<file path="src/rtl/input_shift_register.sv">
// Input shift register for one PIO state machine: gathers IN bits into a 32-bit word,
// tracks the fill count and pushes completed words into the RX FIFO, stalling on a full FIFO.
module input_shift_register (
    input  logic        clk,
    input  logic        rst,
    input  logic [31:0] data_in,
    input  logic        shift_en,
    input  logic [4:0]  shift_count,
    input  logic        shiftdir,
    input  logic        autopush,
    input  logic [4:0]  push_thresh,
    input  logic        push_req,
    input  logic        if_full,
    input  logic        block,
    input  logic [1:0]  mov,
    input  logic [31:0] mov_in,
    output logic [31:0] mov_out,
    input  logic        fifo_full,
    output logic        fifo_push,
    output logic [31:0] fifo_data,
    output logic        stall,
    output logic [5:0]  input_shift_counter
);

    typedef enum logic {
        ST_RUN   = 1'b0,
        ST_STALL = 1'b1
    } state_t;

    state_t      state_r;
    state_t      state_nxt_s;
    logic [31:0] isr_r;
    logic [31:0] isr_nxt_s;
    logic [5:0]  cnt_r;
    logic [5:0]  cnt_nxt_s;

    logic [5:0]  n_s;
    logic [5:0]  thresh_s;
    logic [31:0] shifted_s;
    logic [6:0]  sum_s;
    logic [5:0]  cnt_shift_s;

    assign mov_out             = isr_r;
    assign input_shift_counter = cnt_r;

    // Decode shift amount and threshold (0 encodes 32), and precompute the shifted word and count.
    always_comb begin
        n_s         = (shift_count == 5'd0) ? 6'd32 : {1'b0, shift_count};
        thresh_s    = (push_thresh == 5'd0) ? 6'd32 : {1'b0, push_thresh};
        shifted_s   = 32'd0;
        if (n_s == 6'd32) begin
            shifted_s = data_in;
        end else if (shiftdir) begin
            shifted_s = (isr_r >> n_s) | (data_in << (6'd32 - n_s));
        end else begin
            shifted_s = (isr_r << n_s) | (data_in & ((32'd1 << n_s) - 32'd1));
        end
        sum_s       = {1'b0, cnt_r} + {1'b0, n_s};
        cnt_shift_s = (sum_s >= 7'd32) ? 6'd32 : sum_s[5:0];
    end

    // Command decode: next ISR/counter/state plus the same-cycle push strobe and stall.
    always_comb begin
        state_nxt_s = state_r;
        isr_nxt_s   = isr_r;
        cnt_nxt_s   = cnt_r;
        fifo_push   = 1'b0;
        fifo_data   = 32'd0;
        stall       = 1'b0;
        case (state_r)
            ST_RUN: begin
                if (mov == 2'b01) begin
                    isr_nxt_s = mov_in;
                    cnt_nxt_s = 6'd0;
                end else if (mov == 2'b10) begin
                    isr_nxt_s = 32'd0;
                    cnt_nxt_s = 6'd0;
                end else if (push_req) begin
                    if (if_full && (cnt_r < thresh_s)) begin
                        isr_nxt_s = isr_r;
                    end else if (!fifo_full) begin
                        fifo_push = 1'b1;
                        fifo_data = isr_r;
                        isr_nxt_s = 32'd0;
                        cnt_nxt_s = 6'd0;
                    end else if (block) begin
                        stall       = 1'b1;
                        state_nxt_s = ST_STALL;
                    end else begin
                        isr_nxt_s = 32'd0;
                        cnt_nxt_s = 6'd0;
                    end
                end else if (shift_en) begin
                    if (autopush && (cnt_shift_s >= thresh_s)) begin
                        if (!fifo_full) begin
                            fifo_push = 1'b1;
                            fifo_data = shifted_s;
                            isr_nxt_s = 32'd0;
                            cnt_nxt_s = 6'd0;
                        end else begin
                            // The shift still commits; the shifted word waits in STALL.
                            isr_nxt_s   = shifted_s;
                            cnt_nxt_s   = cnt_shift_s;
                            stall       = 1'b1;
                            state_nxt_s = ST_STALL;
                        end
                    end else begin
                        isr_nxt_s = shifted_s;
                        cnt_nxt_s = cnt_shift_s;
                    end
                end else begin
                    isr_nxt_s = isr_r;
                end
            end
            ST_STALL: begin
                if (!fifo_full) begin
                    fifo_push   = 1'b1;
                    fifo_data   = isr_r;
                    isr_nxt_s   = 32'd0;
                    cnt_nxt_s   = 6'd0;
                    state_nxt_s = ST_RUN;
                end else begin
                    stall = 1'b1;
                end
            end
            default: begin
                state_nxt_s = ST_RUN;
            end
        endcase
    end

    // State, shift register and counter.
    always_ff @(posedge clk or posedge rst) begin
        if (rst) begin
            state_r <= ST_RUN;
            isr_r   <= 32'd0;
            cnt_r   <= 6'd0;
        end else begin
            state_r <= state_nxt_s;
            isr_r   <= isr_nxt_s;
            cnt_r   <= cnt_nxt_s;
        end
    end

endmodule
</file>
<file path="config.mk">
export PLATFORM = asap7
export DESIGN_NAME = input_shift_register
export DESIGN_NICKNAME = d
export VERILOG_FILES = /design/src/rtl/input_shift_register.sv
export SDC_FILE = /design/constraint.sdc
export NUM_CORES = 1
export LEC_CHECK = 0
export BUFFER_PORTS_ARGS = -buffer_cell BUFx2_ASAP7_75t_R
export CAP_MARGIN = 15
export CORE_MARGIN = 1
export CORE_UTILIZATION = 41
export CORNER = BC
export CTS_CLUSTER_DIAMETER = 25
export DETAILED_ROUTE_END_ITERATION = 10
export GPL_ROUTABILITY_DRIVEN = 0
export GPL_TIMING_DRIVEN = 0
export PLACE_DENSITY = 0.7
export SYNTH_ARGS = -nofsm -noshare
export SYNTH_HDL_FRONTEND = slang
export SYNTH_SLANG_ARGS = --single-unit
</file>
<file path="constraint.sdc">
# times in ps, capacitances in fF
create_clock -name clk -period 408 [get_ports clk]
set_input_delay 40.8 -clock clk [delete_from_list [all_inputs] [get_ports clk]]
set_output_delay 40.8 -clock clk [all_outputs]
set_load 3 [all_outputs]
</file>
==> metrics, run 1 <==
HP Start=mov_in[20]; Clock Skew=3.91 ps; reg2reg path depth=12; PortBufs=152; routed via count=17100; Area Overhead vs Synth=12.4%; synthesized cell area=around 150 µm²; Final period util=0.980; # DRC=0; Worst-Margin Slew=132 ps; Setup WS pre-CTS=-49.6 ps; Distinct cells, synth=between 50 and 60; #FFs+latches synth=39; global-route wire length before repair=9.10 mm; ys async rst share=1.00; Finished Cell Area=164 µm²; WHS Endpoint=mov_out[20]; fraction of layout cells with a size suffix above 1=0.516; worst reg-to-reg setup slack=106 ps; vias per cell=roughly 10; fin. max-slew vios=0; startpoint types=flip-flop; critical path class=flip-flop to output pin; final hold slack=17.6 ps; Yosys warning total=1; Placed Area=163 µm²; Mapped Cells=between 1000 and 1500; die outline area=436 µm²; initial DRC count=between 700 and 800; DP Wirelength=5.34 mm; layout filler cell count=just under 2000; # hold bufs at CTS=0; sequential share of the synthesized area=0.101; static leakage=between 0.1 and 0.15 µW; Most used DFF post-synth=DFFASRHQNx1; Worst-Skew Late Latency=45 ps; fin crit period=400 ps; core area=351 µm²; Final Power=1260 µW; Worst EP required=367 ps; most frequent cells in the layout=259 x BUFx2, 168 x OA211x2, 135 x AO21x1; Ant. Diodes=0; pwr dens=7660 nW/µm²; Post-CTS Resized=0; H-tree Lvls=2; Final Net Count=1603; final-report setup violation count=0; CTS tree=built; row count=69; origin of the critical flop-to-flop path=input_shift_counter[0]; Antenna Nets Post-Route=0; largest net degree at the start of global routing=40; maximum vdd ir drop=2.35 mV; worst min path class=input port to flip-flop; crit path DAT=359 ps; vias in the first global route=around 14000; Detailed Route WL=about 6.6 mm; hold path depth=3; GRT Total Usage=0.175; max-cap check violation count=0; crit end category=output pin; GRT overflow=0; outcome=finished clean; RSZ-0062 raised after global routing=false; Hold Vio Cnt, Final=0; worst-path maximum fanout=10; router iterations before antenna repair=5; Clock Path Buffers=2; Clock Tree Root=BUFx4; slew margin rel.=0.588; CTS Buf Count=5; reg2reg end=mov_out[2]; # IOs=157; Final WS setup=8.35 ps; Syn Area/Cell=0.111 µm²; Clock Sinks=39; die extent in x=between 20 and 25 µm; fmax=2500 MHz; commonest non-fill, non-tap cell in the layout=BUFx2; DIE HEIGHT=20.9 µm; Worst-path clk slew=20 ps; WL/cell=3.99 µm; initial core utilization=0.417
## report_power, final
part	switching (µW)	internal, µW	total [µW]
registers	28.9	146	174
clock network	53.7	49.2	103
logic	551	431	982
## cells by family after synthesis
logic type	after synthesis	share of synthesized area
compound gates	656	0.536
xor+xnor	12	0.0132
fa+ha+maj	2	0.00229
buf+inv	198	0.0965
flops	39	0.101
other cells	1	0.000299
simple gates	409	0.251
## timing repair
action / in CTS / in global routing
endpoints found under the hold margin: 0 / 0
pin swaps: 1 / 0
setup buffers: 1 / 3
endpoints found under the setup margin: 34 / 30
## flip-flops by register name (all words and copies together), names as in the netlist
register,count
state_r,1
input_shift_counter,6
mov_out,32
## worst max-delay path, cell delays in order (launching register included)
cell         delay [ps]
DFFASRHQNx1          51
INVx1                11
AND2x2               19
FAx1                 23
XNOR2x2              27
XNOR2x2              27
AO22x1               19
AO221x1              25
AOI21x1              18
AO31x2               30
BUFx6f               19
AO32x2               21
BUFx2                17
## cell usage after synthesis, types with 4 or more instances
cell type	instances	share of area
AO21x1	135	0.081
AO32x2	29	0.026
INVx1	53	0.016
DFFASRHQNx1	39	0.10
AND3x1	73	0.044
OA21x2	78	0.054
OAI22x1	8	0.0080
NAND2x1	49	0.029
BUFx2	108	0.054
OA31x2	11	0.016
OR2x2	44	0.026
AND4x1	4	0.0028
OR3x1	98	0.059
AO31x2	11	0.018
AND2x2	87	0.052
AO32x1	49	0.039
AO33x2	5	0.0050
AOI211x1	5	0.0060
OR4x1	15	0.010
XNOR2x2	11	0.012
BUFx3	21	0.013
AOI21x1	7	0.0056
OA211x2	168	0.13
AO22x1	24	0.022
AOI22x1	21	0.021
OA22x2	11	0.011
NOR2x1	28	0.017
NOR3x1	4	0.0044
AO211x2	6	0.0096
AO221x1	35	0.035
OAI21x1	44	0.035
BUFx6f	9	0.0090
## through the flow
| step | std cells | utilization | setup TNS [ps] |
|---|---|---|---|
| after floorplan | 1355 | - | 0 |
| after global placement | 1645 | 0.464 | -1412 |
| after detailed placement | 1645 | 0.464 | -1537 |
| after CTS | 1652 | 0.467 | 0 |
| after global routing | 1656 | 0.468 | 0 |
| final | 1656 | 0.468 | 0 |
## metal layers
| metal | global-route usage | wire length (µm) | share of wire |
|---|---|---|---|
| M4 | 0.0984 | 1400 | 0.21 |
| M6 | 0.00275 | 47 | 0.0071 |
| M2 | 0.345 | 1710 | 0.26 |
| M3 | 0.342 | 2960 | 0.45 |
| M7 | 0.00338 | 14 | 0.0021 |
| M5 | 0.0678 | 477 | 0.072 |
## how the worst max path moves through the flow
stage | from | end | depth (start not counted)
global placement | shift_count[0] | fifo_data[27] | 16
CTS | input_shift_counter[0] | fifo_data[22] | 12
floorplan | shift_count[0] | fifo_data[22] | 15
finish | input_shift_counter[0] | fifo_data[19] | 12
global route | input_shift_counter[0] | fifo_data[19] | 12
detailed placement | shift_count[0] | fifo_data[19] | 16
## final cells by class
class	count	area, µm²	share of cell area
Multi-Input combinational cell	1079	117	0.714
Sequential cell	39	14.8	0.0899
Timing Repair Buffer	157	11.7	0.0711
Buffer	139	11.4	0.0691
Tap cell	138	4.02	0.0245
Inverter	57	2.60	0.0158
Tie cell	39	1.71	0.0104
Clock buffer	6	0.744	0.00452
Clock inverter	2	0.175	0.00106
Note: power is estimated with default switching activity, not from simulation.
==> run 2: changes to the inputs <==
- CORE_UTILIZATION: 41 -> 54
- PLACE_DENSITY: 0.7 -> 0.86
==> metrics, run 2 (synthesized netlist as in run 1, its figures left out) <==
outcome=finished clean; startpoint types=flip-flop; Clock Sinks=39; crit path DAT=around 360 ps; router iterations before antenna repair=5; Setup WS pre-CTS=-47.1 ps; slew margin rel.=0.591; Antenna Nets Post-Route=0; Final period util=0.978; Detailed Route WL=between 6 and 7 mm; largest net degree at the start of global routing=40; Post-CTS Resized=0; # IOs=about 160; worst min path class=input port to flip-flop; initial core utilization=0.550; M2 Wirelength=1.31 mm; DP Wirelength=4.93 mm; final-report setup violation count=0; Non-Filler Instances=around 1600; final hold slack=17.5 ps; Final Net Count=around 1600; M4 usage=0.124; core area=266 µm²; maximum vdd ir drop=2.70 mV; PortBufs=152; # hold bufs at CTS=0; fin crit period=399 ps; Worst-Skew Late Latency=46 ps; busiest layer in global routing=M3; slowest CP cell=DFFASRHQNx1; row count=60; GRT overflow=0; Area Overhead vs Synth=11.9%; global-route wire length before repair=8.63 mm; max incr delay on CP=between 60 and 70 ps; WL/cell=3.77 µm; # DRC=0; M2 Use GR=0.384; critical path class=flip-flop to output pin; M3 WL=about 2.6 mm; Ant. Diodes=0; max-cap check violation count=0; GRT Total Usage=0.206; DIE HEIGHT=18.5 µm; max reg flops=32; placed insts=1627; CP top delay family=compound AO/OA/AOI/OAI gates; routed via count=approximately 17000; M4 Wirelength=roughly 1.5 mm; Clock Skew=4.76 ps; CTS tree=built; die extent in x=18.5 µm; initial DRC count=809; fmax=2510 MHz; most frequent cells in the layout=259 x BUFx2, 168 x OA211x2, 135 x AO21x1; Hold Vio Cnt, Final=0; fin. max-slew vios=0; Worst-Margin Slew=131 ps; CTS Buf Count=5; crit-path cells=INVx1 -> AO22x1 -> AO21x1 -> AO221x1 -> BUFx3 -> OA33x2 -> AOI21x1 -> AO31x2 -> BUFx6f -> AO32x2 -> BUFx2; Clock Path Buffers=2; static leakage=0.101 µW; worst-path maximum fanout=10; Worst EP required=367 ps; Crit path buffers/inverters=4; final core area utilization=0.616; fraction of layout cells with a size suffix above 1=0.515; RSZ-0062 raised after global routing=false; crit end category=output pin; pwr dens=7620 nW/µm²; die outline area=around 340 µm²; M3 usage=0.396; vias per cell=10.6; Final WS setup=approximately 9.0 ps; vias in the first global route=14700; H-tree Lvls=2; commonest non-fill, non-tap cell in the layout=BUFx2; Clock Tree Root=BUFx4; Worst-path clk slew=23 ps
## run 2: final cells by class
cell class	count	area (µm²)
Multi-Input combinational cell	1079	117
Timing Repair Buffer	156	11.6
Clock buffer	5	0.510
Sequential cell	39	14.8
Fill cell	1421	102
Inverter	57	2.60
Tap cell	120	3.50
Buffer	139	11.4
Clock inverter	3	0.277
Tie cell	39	1.71
## run 2: tightest hold or removal path, stage by stage
cell and delay (ps):
BUFx2 11, AO32x1 16, AO31x2 9
## run 2: layer usage
layer | up-vias | part of all wire
M1 | 5513 | -
M2 | 8234 | 0.21
M3 | 2740 | 0.43
M4 | 764 | 0.24
M5 | 90 | 0.11
M6 | 7 | 0.011
M7 | - | 0.0028
## run 2: per-stage QoR
stage / area [µm²] / TNS (ps) / power [µW]
after floorplan: 148 / 0 / 925
after global placement: 163 / -1340 / 1110
after detailed placement: 163 / -1443 / 1120
after CTS: 163 / 0 / 1210
after global routing: 164 / 0 / 1260
final: 164 / 0 / 1250
## run 2: power breakdown
part / internal [µW] / switching [µW]
clock: 34.8 / 60.8
combinational: 430 / 547
sequential: 145 / 28.6
total: 610 / 637
## run 2: final timing paths
path / end / cells after the start / slack [ps] / from
max: fifo_data[13] / 11 / 9 / input_shift_counter[4]
min: mov_out[21] / 3 / 18 / mov_in[21]
max reg2reg: mov_out[3] / 10 / 110 / input_shift_counter[4]
min reg2reg: input_shift_counter[0] / 2 / 53 / input_shift_counter[0]
max in group asynchronous: input_shift_counter[2] / 3 / 321 / rst
min in group asynchronous: mov_out[26] / 2 / 21 / rst
## run 2: timing repair
action                     CTS  global route
setup endpoints to repair   34            29
pin swaps                    1             0
setup buffers                1             2
==> run 3: changes to the inputs <==
- CAP_MARGIN: 15 -> 40
- SETUP_SLACK_MARGIN: unset -> 50.0
==> metrics, run 3 (synthesized netlist as in run 1, its figures left out) <==
outcome=finished clean; Worst-Skew Late Latency=46 ps; die outline area=341 µm²; router iterations before antenna repair=5; Clock Tree Root=BUFx4; Multi-input gate area=118 µm²; Area Overhead vs Synth=15.7%; final-report setup violation count=0; Worst-Margin Slew=128 ps; initial DRC count=a little over 800; Final Net Count=roughly 1600; fraction of layout cells with a size suffix above 1=0.524; startpoint types=input port; static leakage=0.109 µW; Worst EP required=367 ps; critical path class=input port to output pin; part of the power in combinational logic=0.792; register area=14.8 µm²; PortBufs=152; most frequent cells in the layout=225 x BUFx2, 168 x OA211x2, 133 x AO21x1; sequential power share=0.134; GRT overflow=0; Clock Skew=3.91 ps; final setup TNS=0 ps; DIE HEIGHT=18.5 µm; cell mode on critical path=BUFx12f; M2 Wirelength=1.34 mm; crit path DAT=340 ps; max incr delay on CP=28 ps; origin of the critical flop-to-flop path=input_shift_counter[2]; initial core utilization=0.550; # hold bufs at CTS=0; M3 WL=2.77 mm; core area=266 µm²; worst-path maximum fanout=5; largest net degree at the start of global routing=23; vias in the first global route=15000; # DRC=0; M4 Wirelength=1.55 mm; Hold Vio Cnt, Final=0; die extent in x=18.5 µm; H-tree Lvls=2; routed via count=17700; crit path launch=shift_count[0]; crit end category=output pin; GRT Total Usage=0.215; worst min path class=input port to flip-flop; slew margin rel.=0.600; Clock Sinks=39; vias per cell=10.7; RSZ-0062 raised after global routing=true; crit-path cells=BUFx12f -> BUFx12f -> BUFx12f -> BUFx12f -> BUFx12f -> AND2x4 -> FAx1 -> XNOR2x2 -> XNOR2x2 -> AO22x1 -> AO221x1 -> AOI21x1 -> BUFx3 -> AO31x2 -> BUFx6f -> AO32x2 -> BUFx6f; fin crit period=380 ps; final hold slack=16.9 ps; fin. max-slew vios=0; global-route wire length before repair=8.94 mm; max reg flops=32; Antenna Nets Post-Route=0; Final period util=0.932; max-cap check violation count=0; Final Power=1300 µW; part of the power in the clock network=0.074; pwr dens=roughly 7700 nW/µm²; fmax=2630 MHz; CP top delay family=buffers and inverters; Ant. Diodes=0; DP Wirelength=4.99 mm; Crit path buffers/inverters=8; layout filler cell count=1388; DR top layer=M7; cell internal pwr=643 µW; slowest CP cell=XNOR2x2; row count=60; Worst-path clk slew=23 ps; Clock Path Buffers=2; Detailed Route WL=6.44 mm; maximum vdd ir drop=2.94 mV; Switching Share=0.504; commonest non-fill, non-tap cell in the layout=BUFx2; CTS Buf Count=5; Sw Pwr=653 µW; HP Start=mov_in[21]; # IOs=157; WL/cell=slightly below 4 µm; CTS tree=built
-- run 3: changes by cell type in the layout (fill, tap and decap cells not counted) --
cell     before  now
AO21x2        1    3
BUFx12f       2    7
BUFx6f        9   43
AO31x2       11   12
AND2x4        2    4
AND2x2       87   85
OR3x2         0    1
OR3x1        98   97
AO21x1      135  133
BUFx2       259  225
BUFx3        23   39
-- run 3: worst paths after layout --
check                      cells after the start  slack, ps                      to
setup reg to reg                              13         82              mov_out[2]
max in group asynchronous                      3        323  input_shift_counter[0]
setup / recovery                              17         28            fifo_data[2]
min in group asynchronous                      2         22             mov_out[15]
hold / removal                                 3         17             mov_out[21]
hold reg to reg                                2         52  input_shift_counter[3]
-- run 3: per-layer routing --
layer | track usage | vias up
M4 | 0.126 | 776
M5 | 0.115 | 93
M6 | 0.00362 | 12
M3 | 0.411 | 2931
M7 | 0.00860 | -
M1 | - | 5560
M2 | 0.405 | 8324
-- run 3: cell type report --
cell class                 instances  share of cell area
multi-input combinational       1080               0.696
timing repair buffer             175              0.0934
sequential                        39              0.0873
buffer                           141              0.0729
tap                              120              0.0207
inverter                          57              0.0153
tie                               39              0.0101
clock buffer                       5             0.00301
clock inverter                     3             0.00164
-- run 3: per-stage QoR --
stage | utilization | setup WS (ps) | area, µm² | std cells
3_3_place_gp | 0.614 | -4.05 | 163 | 1627
4_1_cts | 0.636 | 31.6 | 169 | 1657
6_report | 0.637 | 27.6 | 169 | 1659
2_1_floorplan | - | 36.1 | 149 | 1355
3_5_place_dp | 0.615 | -6.11 | 164 | 1628
5_1_grt | 0.637 | 22.4 | 169 | 1659
-- run 3: worst reg2reg max path, stage delays in order, from the launching register on --
cell	delay (ps)
DFFASRHQNx1	45
BUFx6f	19
OA211x2	25
AOI211x1	23
AO221x1	27
BUFx3	19
AO221x1	25
AOI21x1	12
BUFx3	18
BUFx6f	13
BUFx3	13
AOI21x1	23
BUFx6f	28
AO31x2	22
-- run 3: what timing repair did --
action,CTS,global route
pin swaps,18,10
setup buffers,17,2
cloned,4,0
setup endpoints to repair,34,34
resized for setup,78,0
-- run 3: power by group through the flow --
stage | Sequential [µW] | Clock, µW | Combinational [µW]
final | 174 | 95.3 | 1030
after global routing | 175 | 96.6 | 1030
after CTS | 173 | 93.8 | 989
after detailed placement | 178 | 0 | 945
after global placement | 178 | 0 | 936
after floorplan | 174 | 0 | 754
